--- src/rtl/pattern_divider.sv ---
// pattern_divider: sequential restoring divider.
// Divides a 2*dw-bit dividend by a dw-bit divisor and produces one quotient
// bit per cycle, MSB first. The result is flagged when the quotient equals
// the compile-time constant `pattern`. The block accepts one operation at a
// time and uses valid/ready on both the input and the output side.
module pattern_divider #(
  parameter int unsigned     dw      = 8,
  parameter logic [dw-1:0]   pattern = 8'd18
) (
  input  logic              clk,
  input  logic              rst,
  input  logic              in_valid,
  output logic              in_ready,
  input  logic [2*dw-1:0]   dividend,
  input  logic [dw-1:0]     divisor,
  output logic              out_valid,
  input  logic              out_ready,
  output logic [dw-1:0]     quotient,
  output logic [dw-1:0]     remainder,
  output logic              overflow,
  output logic              pattern_detected
);

  localparam int unsigned CW = $clog2(dw + 1);

  typedef enum logic [1:0] {
    IDLE = 2'd0,
    RUN  = 2'd1,
    DONE = 2'd2
  } state_t;

  state_t          state_r, state_s;
  logic [dw-1:0]   divisor_r, divisor_s;
  logic [dw-1:0]   low_r, low_s;        // dividend low half, consumed MSB first
  logic [dw-1:0]   rem_r, rem_s;        // partial remainder, always < divisor
  logic [dw-1:0]   quo_r, quo_s;        // quotient shift register
  logic [CW-1:0]   cnt_r, cnt_s;
  logic            ovf_pend_r, ovf_pend_s;
  logic            in_ready_r;
  logic            out_valid_r;
  logic [dw-1:0]   quotient_r, quotient_s;
  logic [dw-1:0]   remainder_r, remainder_s;
  logic            overflow_r, overflow_s;
  logic            pattern_detected_r, pattern_detected_s;

  // One restoring step: the shifted remainder needs dw+1 bits so the compare
  // is correct when the divisor has its MSB set.
  logic [dw:0]     shift_s;
  logic [dw:0]     step_rem_s;
  logic            ge_s;
  logic [dw-1:0]   step_quo_s;

  // Datapath for a single quotient bit.
  always_comb begin
    shift_s    = {rem_r, low_r[dw-1]};
    ge_s       = (shift_s >= {1'b0, divisor_r});
    step_rem_s = ge_s ? (shift_s - {1'b0, divisor_r}) : shift_s;
    step_quo_s = dw'({quo_r, ge_s});
  end

  // Next-state and next-output logic for the IDLE/RUN/DONE controller.
  always_comb begin
    state_s            = state_r;
    divisor_s          = divisor_r;
    low_s              = low_r;
    rem_s              = rem_r;
    quo_s              = quo_r;
    cnt_s              = cnt_r;
    ovf_pend_s         = ovf_pend_r;
    quotient_s         = quotient_r;
    remainder_s        = remainder_r;
    overflow_s         = overflow_r;
    pattern_detected_s = pattern_detected_r;
    case (state_r)
      IDLE: begin
        if (in_valid) begin
          divisor_s  = divisor;
          low_s      = dividend[dw-1:0];
          rem_s      = dividend[2*dw-1:dw];
          quo_s      = {dw{1'b0}};
          cnt_s      = CW'(dw);
          // The overflow decision is taken here but resolved on the next
          // edge, so an overflow result appears one edge after acceptance.
          ovf_pend_s = (divisor == {dw{1'b0}}) ||
                       (dividend[2*dw-1:dw] >= divisor);
          state_s    = RUN;
        end else begin
          state_s = IDLE;
        end
      end
      RUN: begin
        if (ovf_pend_r) begin
          ovf_pend_s         = 1'b0;
          quotient_s         = {dw{1'b1}};
          remainder_s        = {dw{1'b0}};
          overflow_s         = 1'b1;
          pattern_detected_s = 1'b0;
          state_s            = DONE;
        end else begin
          rem_s = dw'(step_rem_s);
          quo_s = step_quo_s;
          low_s = dw'({low_r, 1'b0});
          cnt_s = cnt_r - CW'(1);
          if (cnt_r == CW'(1)) begin
            quotient_s         = step_quo_s;
            remainder_s        = dw'(step_rem_s);
            overflow_s         = 1'b0;
            pattern_detected_s = (step_quo_s == pattern);
            state_s            = DONE;
          end else begin
            state_s = RUN;
          end
        end
      end
      DONE: begin
        if (out_ready) begin
          state_s = IDLE;
        end else begin
          state_s = DONE;
        end
      end
      default: begin
        state_s = IDLE;
      end
    endcase
  end

  // State, datapath and output registers; rst abandons any operation.
  always_ff @(posedge clk) begin
    if (rst) begin
      state_r            <= IDLE;
      divisor_r          <= {dw{1'b0}};
      low_r              <= {dw{1'b0}};
      rem_r              <= {dw{1'b0}};
      quo_r              <= {dw{1'b0}};
      cnt_r              <= {CW{1'b0}};
      ovf_pend_r         <= 1'b0;
      in_ready_r         <= 1'b1;
      out_valid_r        <= 1'b0;
      quotient_r         <= {dw{1'b0}};
      remainder_r        <= {dw{1'b0}};
      overflow_r         <= 1'b0;
      pattern_detected_r <= 1'b0;
    end else begin
      state_r            <= state_s;
      divisor_r          <= divisor_s;
      low_r              <= low_s;
      rem_r              <= rem_s;
      quo_r              <= quo_s;
      cnt_r              <= cnt_s;
      ovf_pend_r         <= ovf_pend_s;
      in_ready_r         <= (state_s == IDLE);
      out_valid_r        <= (state_s == DONE);
      quotient_r         <= quotient_s;
      remainder_r        <= remainder_s;
      overflow_r         <= overflow_s;
      pattern_detected_r <= pattern_detected_s;
    end
  end

  assign in_ready         = in_ready_r;
  assign out_valid        = out_valid_r;
  assign quotient         = quotient_r;
  assign remainder        = remainder_r;
  assign overflow         = overflow_r;
  assign pattern_detected = pattern_detected_r;

endmodule

--- config.mk ---
export PLATFORM = ihp-sg13g2
export DESIGN_NAME = pattern_divider
export DESIGN_NICKNAME = d
export VERILOG_FILES = /design/src/rtl/pattern_divider.sv
export SDC_FILE = /design/constraint.sdc
export NUM_CORES = 1
export LEC_CHECK = 0
export ABC_AREA = 1
export BUFFER_PORTS_ARGS = -buffer_cell sg13g2_buf_2
export CORE_ASPECT_RATIO = 1.2
export CORE_MARGIN = 20
export CORE_UTILIZATION = 61
export DETAILED_ROUTE_END_ITERATION = 12
export PLACE_DENSITY = 0.92
export SYNTH_ARGS = -nofsm -noshare
export SYNTH_HDL_FRONTEND = slang
export SYNTH_SLANG_ARGS = --single-unit
--- constraint.sdc ---
create_clock -name clk -period 2.5 [get_ports clk]
set_clock_uncertainty 0.15 [all_clocks]
set_input_delay 0.125 -clock clk [delete_from_list [all_inputs] [get_ports clk]]
set_output_delay 0.125 -clock clk [all_outputs]
set_load 0.01 [all_outputs]
==> impl_summary.log, run 1 <==
[metrics] Max Transition Viols Final: 0
[metrics] height of the die: 143.9 µm
[metrics] detailed router's first-iteration violation count: 251
[metrics] Post-Syn Area: 0.005490 mm²
[metrics] worst setup timing slack at the placement stage: 675.9 ps
[metrics] number of buffers added for setup after CTS: 0
[metrics] Overall Global Routing Usage: 9.345%
[metrics] Cells on Worst Hold Path: 5
[metrics] first-pass GRT wire length: 18.62 mm
[metrics] Die X: 126.6 µm
[metrics] Via-to-Cell Ratio: 5.684
[metrics] yosys synthesis warning count: 1
[metrics] Detail Route Metal3 WL: 4.557 mm
[metrics] core utilization of the finished layout: 85.62%
[metrics] routability congestion estimate from global placement: 0.5196
[metrics] number of port buffers: 47
[metrics] leakage power figure: 133.8 nW
[metrics] number of antenna violations at the first check in global routing: 0
[metrics] slew at the pin closest to its max-slew limit: 299.2 ps
[metrics] drt wl/cell: 22.08 µm
[metrics] post-place instance area: 0.006367 mm²
[metrics] effective utilization at floorplan: 64.66%
[metrics] pin count of the biggest net entering global routing: 17
[metrics] amount of wire on Metal4 after detailed routing: 737 µm
[metrics] normalized max-slew margin: 88.07%
[metrics] worst-path maximum fanout: 6
[metrics] cts bufs inserted: 17
[metrics] total negative setup slack: 0 ps
[metrics] max-cap viol count: 0
[metrics] full die area: 0.01822 mm²
[metrics] Worst-path clk slew: 30 ps
[metrics] final-report setup violation count: 0
[metrics] final instance area: 0.007270 mm²
[metrics] clock tree from TritonCTS: done
[metrics] remaining antenna violation count after routing: 0
[metrics] number of placed I/O pins: 48
[metrics] Seq cells post-synth: 57
[metrics] source-to-sink clock delay at the later pin of the worst-skew pair: 330 ps
[metrics] shortest clock period the worst path allows after layout: 1902 ps
[metrics] run status: complete, but fails checks
[metrics] setup repair after global routing missed its margin: false
[metrics] share of the yosys chip area belonging to registers: 50.86%
[metrics] area added between synthesis and finish: 32.42%
[metrics] wire length the detailed router placed on Metal2: 6.431 mm
[metrics] count of instances resized after the clock tree is built: 0
[metrics] drc violations: 0
[metrics] synthesized instance count: 368
[metrics] category of the worst setup path capture point: flop
[metrics] arrival time of the worst setup path: 1950 ps
[metrics] Via Count: 3018
[metrics] class of the most critical hold timing path: in2reg
[metrics] num rows: 26
[metrics] Std-Cell Core Area: 0.008491 mm²
[metrics] startpoint types: flop
[metrics] Final Routed Wirelength: 11.73 mm
[metrics] share of the clock period used by the worst path: 76.07%
[metrics] critical path class: reg2reg
[metrics] leftover overflow at the end of global routing: 0
[metrics] fin nets: 554
[metrics] vias in the first global route: 2997
[metrics] share of final-layout standard cells stronger than drive strength 1: 16.20%
[metrics] Setup WS post-layout: 598.2 ps
[metrics] top routing layer used: Metal4
[metrics] tap cells: 0
[metrics] maximum frequency from static timing analysis: 0.5258 GHz
[metrics] synthesized area per cell: 14.92 µm²
[metrics] pins over their fanout limit: 1
[metrics] HPWL after DPL: 8.143 mm
[metrics] number of unique standard cell types used by synthesis: 27
[metrics] final number of hold-violating endpoints: 0
[metrics] number of levels the H-tree was split into: 4
[metrics] Longest Clk Path Bufs: 2
[metrics] most used flip-flop cell after synthesis: sg13g2_dfrbpq_1
[metrics] Data required, critical path: 2550 ps
[metrics] total clock sinks: 57
[metrics] First-pass DRT Iterations: 4
[metrics] maximum ir drop on the vdd rail: 2.996 mV
[metrics] CTS Root Buffer Type: sg13g2_buf_4
[metrics] diode count: 0
[metrics] worst-case reg-to-reg path depth: 17
[metrics] failing checks: max-fanout violations
[metrics] power per cell area: 355.3 mW/mm²
repair_timing:
| action | in CTS | in global routing |
|---|---|---|
| endpoints found under the hold margin | 33 | 0 |
| hold buffers | 29 | 0 |
| endpoints found under the setup margin | 0 | 0 |
layout make-up:
type	instances	area (µm²)
Fill cell	296	1221
Clock inverter	7	38.10
Multi-Input combinational cell	249	2312
Clock buffer	17	391.9
Tie cell	57	413.7
Inverter	44	248.6
Timing Repair Buffer	100	1074
Sequential cell	57	2792
power by group:
part / switching (mW) / internal, mW
sequential: 0.0401 / 1.33
combinational: 0.278 / 0.175
clock: 0.267 / 0.489
total: 0.585 / 2.00
per-stage QoR:
step / hold WS, ps / total power, mW / std cells
after floorplan: 83.92 / 1.675 / 424
after global placement: 141.8 / 1.766 / 478
after detailed placement: 143.7 / 1.785 / 478
after CTS: 1.768 / 2.568 / 531
after global routing: 36.97 / 2.680 / 531
final: 30.80 / 2.583 / 531
critical path: stages, from the launching register on:
cell	delay [ps]
sg13g2_dfrbpq_1	230
sg13g2_nor2_2	70
sg13g2_o21ai_1	140
sg13g2_nand2_1	90
sg13g2_nand2_2	60
sg13g2_nand2_2	50
sg13g2_nand2_2	50
sg13g2_nand2_2	50
sg13g2_nand2_2	50
sg13g2_nand2_2	50
sg13g2_nand3_1	60
sg13g2_nand3_1	130
sg13g2_nand2_2	100
sg13g2_buf_1	200
sg13g2_nand2_2	80
sg13g2_nand2_1	50
sg13g2_nand2_1	80
sg13g2_a21oi_1	90
layer usage:
layer   track usage [%]  vias to the layer above
Metal1                -                     1533
Metal4           0.7740                        0
Metal5                0                        -
Metal2            26.18                     1365
Metal3            12.47                      120
synth_stat cells, types with 2 or more instances:
| cell | n | area, µm² |
|---|---|---|
| sg13g2_a22oi_1 | 10 | 108.5 |
| sg13g2_nand2b_1 | 4 | 36.29 |
| sg13g2_nor2_2 | 3 | 32.66 |
| sg13g2_nand3_1 | 22 | 199.6 |
| sg13g2_nor2b_1 | 9 | 81.65 |
| sg13g2_xnor2_1 | 7 | 101.6 |
| sg13g2_a221oi_1 | 9 | 130.6 |
| sg13g2_nor3_1 | 4 | 36.29 |
| sg13g2_buf_1 | 16 | 116.1 |
| sg13g2_a21oi_1 | 56 | 508.0 |
| sg13g2_o21ai_1 | 25 | 226.8 |
| sg13g2_inv_1 | 41 | 223.2 |
| sg13g2_nand4_1 | 2 | 21.77 |
| sg13g2_nand2_2 | 14 | 152.4 |
| sg13g2_inv_2 | 2 | 14.52 |
| sg13g2_dfrbpq_1 | 57 | 2792 |
| sg13g2_nand2_1 | 58 | 420.9 |
| sg13g2_xor2_1 | 5 | 72.58 |
| sg13g2_nor2_1 | 16 | 116.1 |
cell usage in the layout, fill, tap and decap left out, types with 5 or more instances in the layout:
cell,synthesis,final
sg13g2_nand2_1,58,58
sg13g2_a221oi_1,9,9
sg13g2_a22oi_1,10,10
sg13g2_dlygate4sd3_1,0,29
sg13g2_o21ai_1,25,25
sg13g2_tiehi,1,57
sg13g2_xor2_1,5,5
sg13g2_buf_2,0,47
sg13g2_nor2b_1,9,9
sg13g2_buf_8,0,16
sg13g2_buf_1,16,24
sg13g2_a21oi_1,56,56
sg13g2_nand3_1,22,22
sg13g2_xnor2_1,7,7
sg13g2_inv_1,41,48
sg13g2_nor2_1,16,16
sg13g2_dfrbpq_1,57,57
sg13g2_nand2_2,14,14
registers in the layout (all words and copies together), names as in the netlist, 2 cells and up:
| register | cells |
|---|---|
| cnt_r | 4 |
| divisor_r | 8 |
| quotient | 8 |
| rem_r | 8 |
| quo_r | 7 |
| low_r | 8 |
| state_r | 2 |
| remainder | 8 |
worst paths after layout:
| kind | end | slack, ps | from |
|---|---|---|---|
| setup reg to reg | remainder[6] | 600 | low_r[7] |
| setup / recovery | remainder[6] | 600 | low_r[7] |
| hold / removal | rem_r[5] | 30 | dividend[13] |
| hold reg to reg | cnt_r[3] | 150 | cnt_r[3] |
kinds of logic after synthesis:
group	share of synthesized area, %
buf+inv	6.907
flops	50.86
compound gates	18.24
simple gates	20.69
xor+xnor	3.173
other cells	0.1322
(Power assumes the default switching activity.)
==> run 2, diff against run 1 <==
- ABC_AREA: 1 -> 0
- CORE_UTILIZATION: 61 -> 58
- PLACE_DENSITY: 0.92 -> 0.87
- clock period: 2.5 -> 1.9 ns (I/O delays scaled with it)
==> run 2 against run 1 <==
The flow still finishes with violations (max-fanout violations). Die area rose by 7.3%. First-iteration DRC count increased by 4.8%. Combinational power increased by 25%. Setup slack lost 560 ps. Largest cell class unchanged.
==> impl_summary.log, run 2 <==
[metrics] run status: complete, but fails checks
[metrics] failing checks: max-fanout violations
[metrics] area added between synthesis and finish: 31.06%
[metrics] Final Routed Wirelength: 12.35 mm
[metrics] post-place instance area: 0.006599 mm²
[metrics] number of placed I/O pins: 48
[metrics] final-report setup violation count: 0
[metrics] class of the most critical hold timing path: reg2reg
[metrics] worst-path maximum fanout: 4
[metrics] remaining antenna violation count after routing: 0
[metrics] portion of total power attributed to the clock network: 29.5%
[metrics] Internal Dissipation: 2.631 mW
[metrics] routability congestion estimate from global placement: 0.5012
[metrics] slew at the pin closest to its max-slew limit: 422.0 ps
[metrics] yosys synthesis warning count: 1
[metrics] maximum ir drop on the vdd rail: 2.820 mV
[metrics] Via-to-Cell Ratio: 5.803
[metrics] combinational power share: 16.9%
[metrics] share of the clock period used by the worst path: 98.09%
[metrics] most used flip-flop cell after synthesis: sg13g2_dfrbpq_1
[metrics] Yosys top cell by area: sg13g2_dfrbpq_1
[metrics] Worst-path clk slew: 30 ps
[metrics] Data required, critical path: 1950 ps
[metrics] Flop pwr share: 53.6%
[metrics] setup slack on the worst flop-to-flop path: 40 ps
[metrics] pin count of the biggest net entering global routing: 17
[metrics] number of levels the H-tree was split into: 4
[metrics] leftover overflow at the end of global routing: 0
[metrics] number of port buffers: 47
[metrics] clock tree from TritonCTS: done
[metrics] net switching share of the total power: 21.67%
[metrics] Setup WS post-layout: 36.24 ps
[metrics] pins over their fanout limit: 1
[metrics] shortest clock period the worst path allows after layout: 1864 ps
[metrics] effective utilization at floorplan: 60.05%
[metrics] first-pass GRT wire length: 19.29 mm
[metrics] synthesized area per cell: 14.79 µm²
[metrics] startpoint types: flop
[metrics] CTS Root Buffer Type: sg13g2_buf_4
[metrics] portion of synthesized cell area occupied by the leading cell type: 48.43%
[metrics] ranking of synthesized cells by area: sg13g2_dfrbpq_1 48%, sg13g2_a21oi_1 6.8%, sg13g2_nand2_1 6.4%, sg13g2_o21ai_1 6.1%, sg13g2_nor2_1 5.3%
[metrics] worst setup timing slack at the placement stage: 10.86 ps
[metrics] synthesized instance count: 390
[metrics] drc violations: 0
[metrics] final number of hold-violating endpoints: 0
[metrics] category of the worst setup path capture point: flop
[metrics] full die area: 0.01955 mm²
[metrics] number of antenna violations at the first check in global routing: 0
[metrics] Via Count: 3232
[metrics] diode count: 0
[metrics] Seq cells post-synth: 57
[metrics] Max Transition Viols Final: 0
[metrics] max-cap viol count: 0
[metrics] wire length the detailed router placed on Metal2: 6.647 mm
[metrics] source-to-sink clock delay at the later pin of the worst-skew pair: 330 ps
[metrics] fin nets: 580
[metrics] detailed router's first-iteration violation count: 263
[metrics] Detail Route Metal3 WL: 4.634 mm
[metrics] most common cell in the netlist: sg13g2_dfrbpq_1
[metrics] total chip power: 3.359 mW
[metrics] tap cells: 0
[metrics] top library cells by usage in the layout, fill and taps aside: 57 x sg13g2_dfrbpq_1, 57 x sg13g2_tiehi, 51 x sg13g2_nand2_1
[metrics] arrival time of the worst setup path: 1920 ps
[metrics] num rows: 28
[metrics] maximum frequency from static timing analysis: 0.5366 GHz
[metrics] share of the yosys chip area belonging to registers: 48.43%
[metrics] sw power: 0.7279 mW
[metrics] leading cell types by count after synthesis: 57 x sg13g2_dfrbpq_1, 51 x sg13g2_nand2_1, 43 x sg13g2_a21oi_1
[metrics] amount of wire on Metal4 after detailed routing: 1.009 mm
[metrics] number of unique standard cell types used by synthesis: 27
[metrics] final instance area: 0.007557 mm²
[metrics] share of final-layout standard cells stronger than drive strength 1: 12.75%
[metrics] height of the die: 149.2 µm
[metrics] total clock sinks: 57
[metrics] leakage power figure: 177.0 nW
[metrics] Post-Syn Area: 0.005766 mm²
[metrics] Die X: 131.0 µm
[metrics] power per cell area: 444.5 mW/mm²
[metrics] cts bufs inserted: 17
[metrics] First-pass DRT Iterations: 5
[metrics] normalized max-slew margin: 83.17%
[metrics] drt wl/cell: 22.18 µm
[metrics] Std-Cell Core Area: 0.009602 mm²
[metrics] HPWL after DPL: 8.683 mm
[metrics] vias in the first global route: 3128
[metrics] Overall Global Routing Usage: 8.820%
[metrics] Longest Clk Path Bufs: 2
[metrics] critical path class: reg2reg
==> run 2: cell types whose count changed after synthesis, moves of 3 or more <==
cell and change:
sg13g2_nor2_1 +26, sg13g2_nor3_1 +8, sg13g2_and2_1 +7, sg13g2_mux2_1 +4, sg13g2_nand2_2 -14, sg13g2_nand3_1 -12, sg13g2_nand3b_1 +3, sg13g2_a21oi_1 -13
sg13g2_inv_1 -11, sg13g2_o21ai_1 +14, sg13g2_buf_4 +5, sg13g2_nand2_1 -7, sg13g2_a22oi_1 +5, sg13g2_nand2b_1 +8
==> run 2: stage by stage <==
step                      util [%]  cells  setup TNS, ps  hold WS, ps
after global placement       68.73    499              0        86.71
final                        78.70    557              0        130.7
after detailed placement     68.73    499              0        89.48
after global routing         78.70    557         -666.9        144.0
after CTS                    78.31    553              0        113.5
after floorplan                  -    446              0        50.76
==> run 2: critical path, cell delays in order (launching register included) <==
cell and delay (ps):
sg13g2_dfrbpq_1 190, sg13g2_nand2b_2 130, sg13g2_o21ai_1 180, sg13g2_a221oi_1 190
sg13g2_o21ai_1 140, sg13g2_nand4_1 170, sg13g2_buf_2 130, sg13g2_o21ai_1 120
sg13g2_xor2_1 150, sg13g2_a21o_1 130, sg13g2_a21oi_1 50
==> run 2: power groups by stage <==
| stage | combinational [mW] | clock [mW] | sequential (mW) |
|---|---|---|---|
| after floorplan | 0.376 | 0 | 1.80 |
| after global placement | 0.478 | 0 | 1.81 |
| after detailed placement | 0.492 | 0 | 1.81 |
| after CTS | 0.535 | 1.01 | 1.80 |
| after global routing | 0.623 | 1.06 | 1.81 |
| final | 0.566 | 0.992 | 1.80 |
==> run 2: final cells by class <==
class	instances	area (µm²)
timing repair buffer	109	1145
sequential	57	2792
fill	419	2045
clock buffer	17	391.9
inverter	30	163.3
clock inverter	7	38.10
tie	57	413.7
multi-input combinational	280	2613
==> run 2: layer usage <==
layer,GRT usage [%],part of all wire [%],up-vias
Metal1,-,-,1642
Metal3,11.59,38,149
Metal4,0.2722,8.2,4
Metal5,0,0.49,-
Metal2,25.54,54,1437
==> run 2: cell families (layout without fill, tap and decap cells) <==
| kind of cell | count (synthesis) | count (layout) | share of synthesized area (%) |
|---|---|---|---|
| AND/OR/NAND/NOR | 154 | 154 | 21.90 |
| AO/OA/AOI/OAI | 109 | 109 | 18.65 |
| flip-flops | 57 | 57 | 48.43 |
| buffers and inverters | 52 | 163 | 6.357 |
| XOR/XNOR | 13 | 13 | 3.273 |
| multiplexers | 4 | 4 | 1.259 |
| other | 1 | 57 | 0.1259 |
==> run 2: final timing paths <==
check / cells past startpoint / end / start
max reg2reg: 10 / rem_r[0] / low_r[7]
min reg2reg: 2 / remainder[5] / remainder[5]
min: 2 / remainder[5] / remainder[5]
max: 10 / rem_r[0] / low_r[7]
==> run 2: what timing repair did <==
| action | in CTS | in global routing |
|---|---|---|
| setup buffers | 0 | 5 |
| endpoints found under the hold margin | 28 | 0 |
| endpoints found under the setup margin | 0 | 19 |
| resized for setup | 0 | 4 |
| hold buffers | 30 | 0 |
==> run 3, diff against run 2 <==
- CTS_BUF_LIST: unset -> sg13g2_buf_16
==> run 3 against run 2 <==
The run still ends with max-fanout violations unresolved. Critical path depth is the same. Combinational power shrank 2%. Hold slack lost 97 ps. Clock power grew 77%. Routed wire length shrank 1.0%. Register-to-register slack lost 20 ps. Sequential power is essentially flat. Sequential cell count is the same. First-iteration DRC count is the same. Largest cell class unchanged.
==> impl_summary.log, run 3 (same netlist as run 2, synthesis figures left out) <==
[metrics] final number of hold-violating endpoints: 0
[metrics] detailed router's first-iteration violation count: 263
[metrics] number of placed I/O pins: 48
[metrics] failing checks: max-fanout violations
[metrics] pins over their fanout limit: 1
[metrics] effective utilization at floorplan: 60.05%
[metrics] maximum frequency from static timing analysis: 0.5307 GHz
[metrics] vias in the first global route: 3016
[metrics] num rows: 28
[metrics] HPWL after DPL: 8.683 mm
[metrics] number of port buffers: 47
[metrics] Worst-path clk slew: 20 ps
[metrics] setup slack on the worst flop-to-flop path: 20 ps
[metrics] share of the clock period used by the worst path: 99.18%
[metrics] worst setup timing slack at the placement stage: 10.86 ps
[metrics] Detail Route Metal3 WL: 4.611 mm
[metrics] shortest clock period the worst path allows after layout: 1884 ps
[metrics] arrival time of the worst setup path: 1810 ps
[metrics] number of levels the H-tree was split into: 4
[metrics] critical path class: reg2reg
[metrics] source-to-sink clock delay at the later pin of the worst-skew pair: 210 ps
[metrics] total negative setup slack: 0 ps
[metrics] largest stage delay on the critical path: 190 ps
[metrics] Setup WS post-layout: 15.57 ps
[metrics] number of antenna violations at the first check in global routing: 0
[metrics] Max Transition Viols Final: 0
[metrics] cts bufs inserted: 17
[metrics] run status: complete, but fails checks
[metrics] Data required, critical path: 1820 ps
[metrics] Final Routed Wirelength: 12.23 mm
[metrics] drt wl/cell: 22.35 µm
[metrics] total clock sinks: 57
[metrics] worst-path maximum fanout: 5
[metrics] full die area: 0.01955 mm²
[metrics] CTS Root Buffer Type: sg13g2_buf_16
[metrics] leakage power figure: 176.5 nW
[metrics] power per cell area: 530.9 mW/mm²
[metrics] Die X: 131.0 µm
[metrics] drc violations: 0
[metrics] amount of wire on Metal4 after detailed routing: 862 µm
[metrics] final-report setup violation count: 0
[metrics] startpoint types: flop
[metrics] category of the worst setup path capture point: flop
[metrics] top library cells by usage in the layout, fill and taps aside: 57 x sg13g2_dfrbpq_1, 57 x sg13g2_tiehi, 51 x sg13g2_nand2_1
[metrics] pin count of the biggest net entering global routing: 17
[metrics] routability congestion estimate from global placement: 0.5012
[metrics] class of the most critical hold timing path: in2reg
[metrics] Via-to-Cell Ratio: 5.901
[metrics] Longest Clk Path Bufs: 2
[metrics] clock tree from TritonCTS: done
[metrics] chain of cells forming the critical path: nand2b_2 -> o21ai_1 -> a221oi_1 -> o21ai_1 -> nand4_1 -> o21ai_1 -> buf_2 -> nor2_1 -> xnor2_1 -> o21ai_1
[metrics] leftover overflow at the end of global routing: 0
[metrics] First-pass DRT Iterations: 4
[metrics] Overall Global Routing Usage: 8.679%
[metrics] maximum ir drop on the vdd rail: 5.542 mV
[metrics] share of final-layout standard cells stronger than drive strength 1: 12.80%
[metrics] slew at the pin closest to its max-slew limit: 402.9 ps
[metrics] core utilization of the finished layout: 80.78%
[metrics] area added between synthesis and finish: 34.52%
[metrics] remaining antenna violation count after routing: 0
[metrics] Crit path top cell by count: sg13g2_o21ai_1
[metrics] first-pass GRT wire length: 18.81 mm
[metrics] normalized max-slew margin: 83.93%
[metrics] fin nets: 570
[metrics] height of the die: 149.2 µm
[metrics] max-cap viol count: 0
[metrics] tap cells: 0
[metrics] diode count: 0
[metrics] master of the slowest instance on the critical path: sg13g2_dfrbpq_1
[metrics] setup repair after global routing missed its margin: true
[metrics] Via Count: 3228
[metrics] wire length the detailed router placed on Metal2: 6.754 mm
[metrics] Std-Cell Core Area: 0.009602 mm²
run 3: cell count changes in the layout (fill, tap and decap cells not counted):
cell and delta:
sg13g2_buf_16 +17, sg13g2_buf_8 -16, sg13g2_dlygate4sd3_1 -11, sg13g2_buf_1 +1, sg13g2_buf_4 -1, sg13g2_nor3_1 +1
sg13g2_nor3_2 -1
run 3: through the flow:
stage | instances | power (mW) | hold slack [ps] | cell area, µm²
CTS | 541 | 4.096 | 18.91 | 7702
floorplan | 446 | 2.176 | 50.76 | 6173
detailed placement | 499 | 2.306 | 89.48 | 6599
finish | 547 | 4.118 | 34.09 | 7757
global placement | 499 | 2.288 | 86.71 | 6599
global route | 547 | 4.245 | 51.73 | 7757
run 3: critical path, delay by kind of cell, from the launching register on:
family	cells	cell delay, ps
compound gates	5	780
simple gates	3	370
flops	1	190
buf+inv	1	160
xor+xnor	1	100
run 3: layout make-up:
cell class                      instances  area [µm²]
Fill cell                             379        1845
Clock buffer                           17       771.1
Sequential cell                        57        2792
Multi-Input combinational cell        280        2605
Inverter                               30       163.3
Tie cell                               57       413.7
Clock inverter                          7       38.10
Timing Repair Buffer                   99       972.5
run 3: layer usage:
| layer | GRT usage (%) | up-vias | share of wire (%) |
|---|---|---|---|
| Metal2 | 25.24 | 1451 | 55 |
| Metal4 | 0.3217 | 0 | 7.0 |
| Metal5 | 0 | - | 0 |
| Metal3 | 11.29 | 152 | 38 |
| Metal1 | - | 1625 | - |
run 3: path summary, 6_finish.rpt:
path                     start            to  cells after the start
setup / recovery      low_r[7]  remainder[1]                     10
hold / removal    dividend[15]    ovf_pend_r                      5
setup reg to reg      low_r[7]  remainder[1]                     10
hold reg to reg   remainder[7]  remainder[7]                      2
run 3: report_power, final:
part	switching, mW	total, mW	internal [mW]
clock network	0.460	1.76	1.30
registers	0.0555	1.80	1.75
logic	0.327	0.556	0.229
total	0.842	4.12	3.28
run 3: what timing repair did:
action / 4_1_cts / 5_1_grt
endpoints found under the setup margin: 0 / 17
hold endpoints to repair: 17 / 0
resized for setup: 0 / 3
hold buffers: 18 / 0
setup buffers: 0 / 6
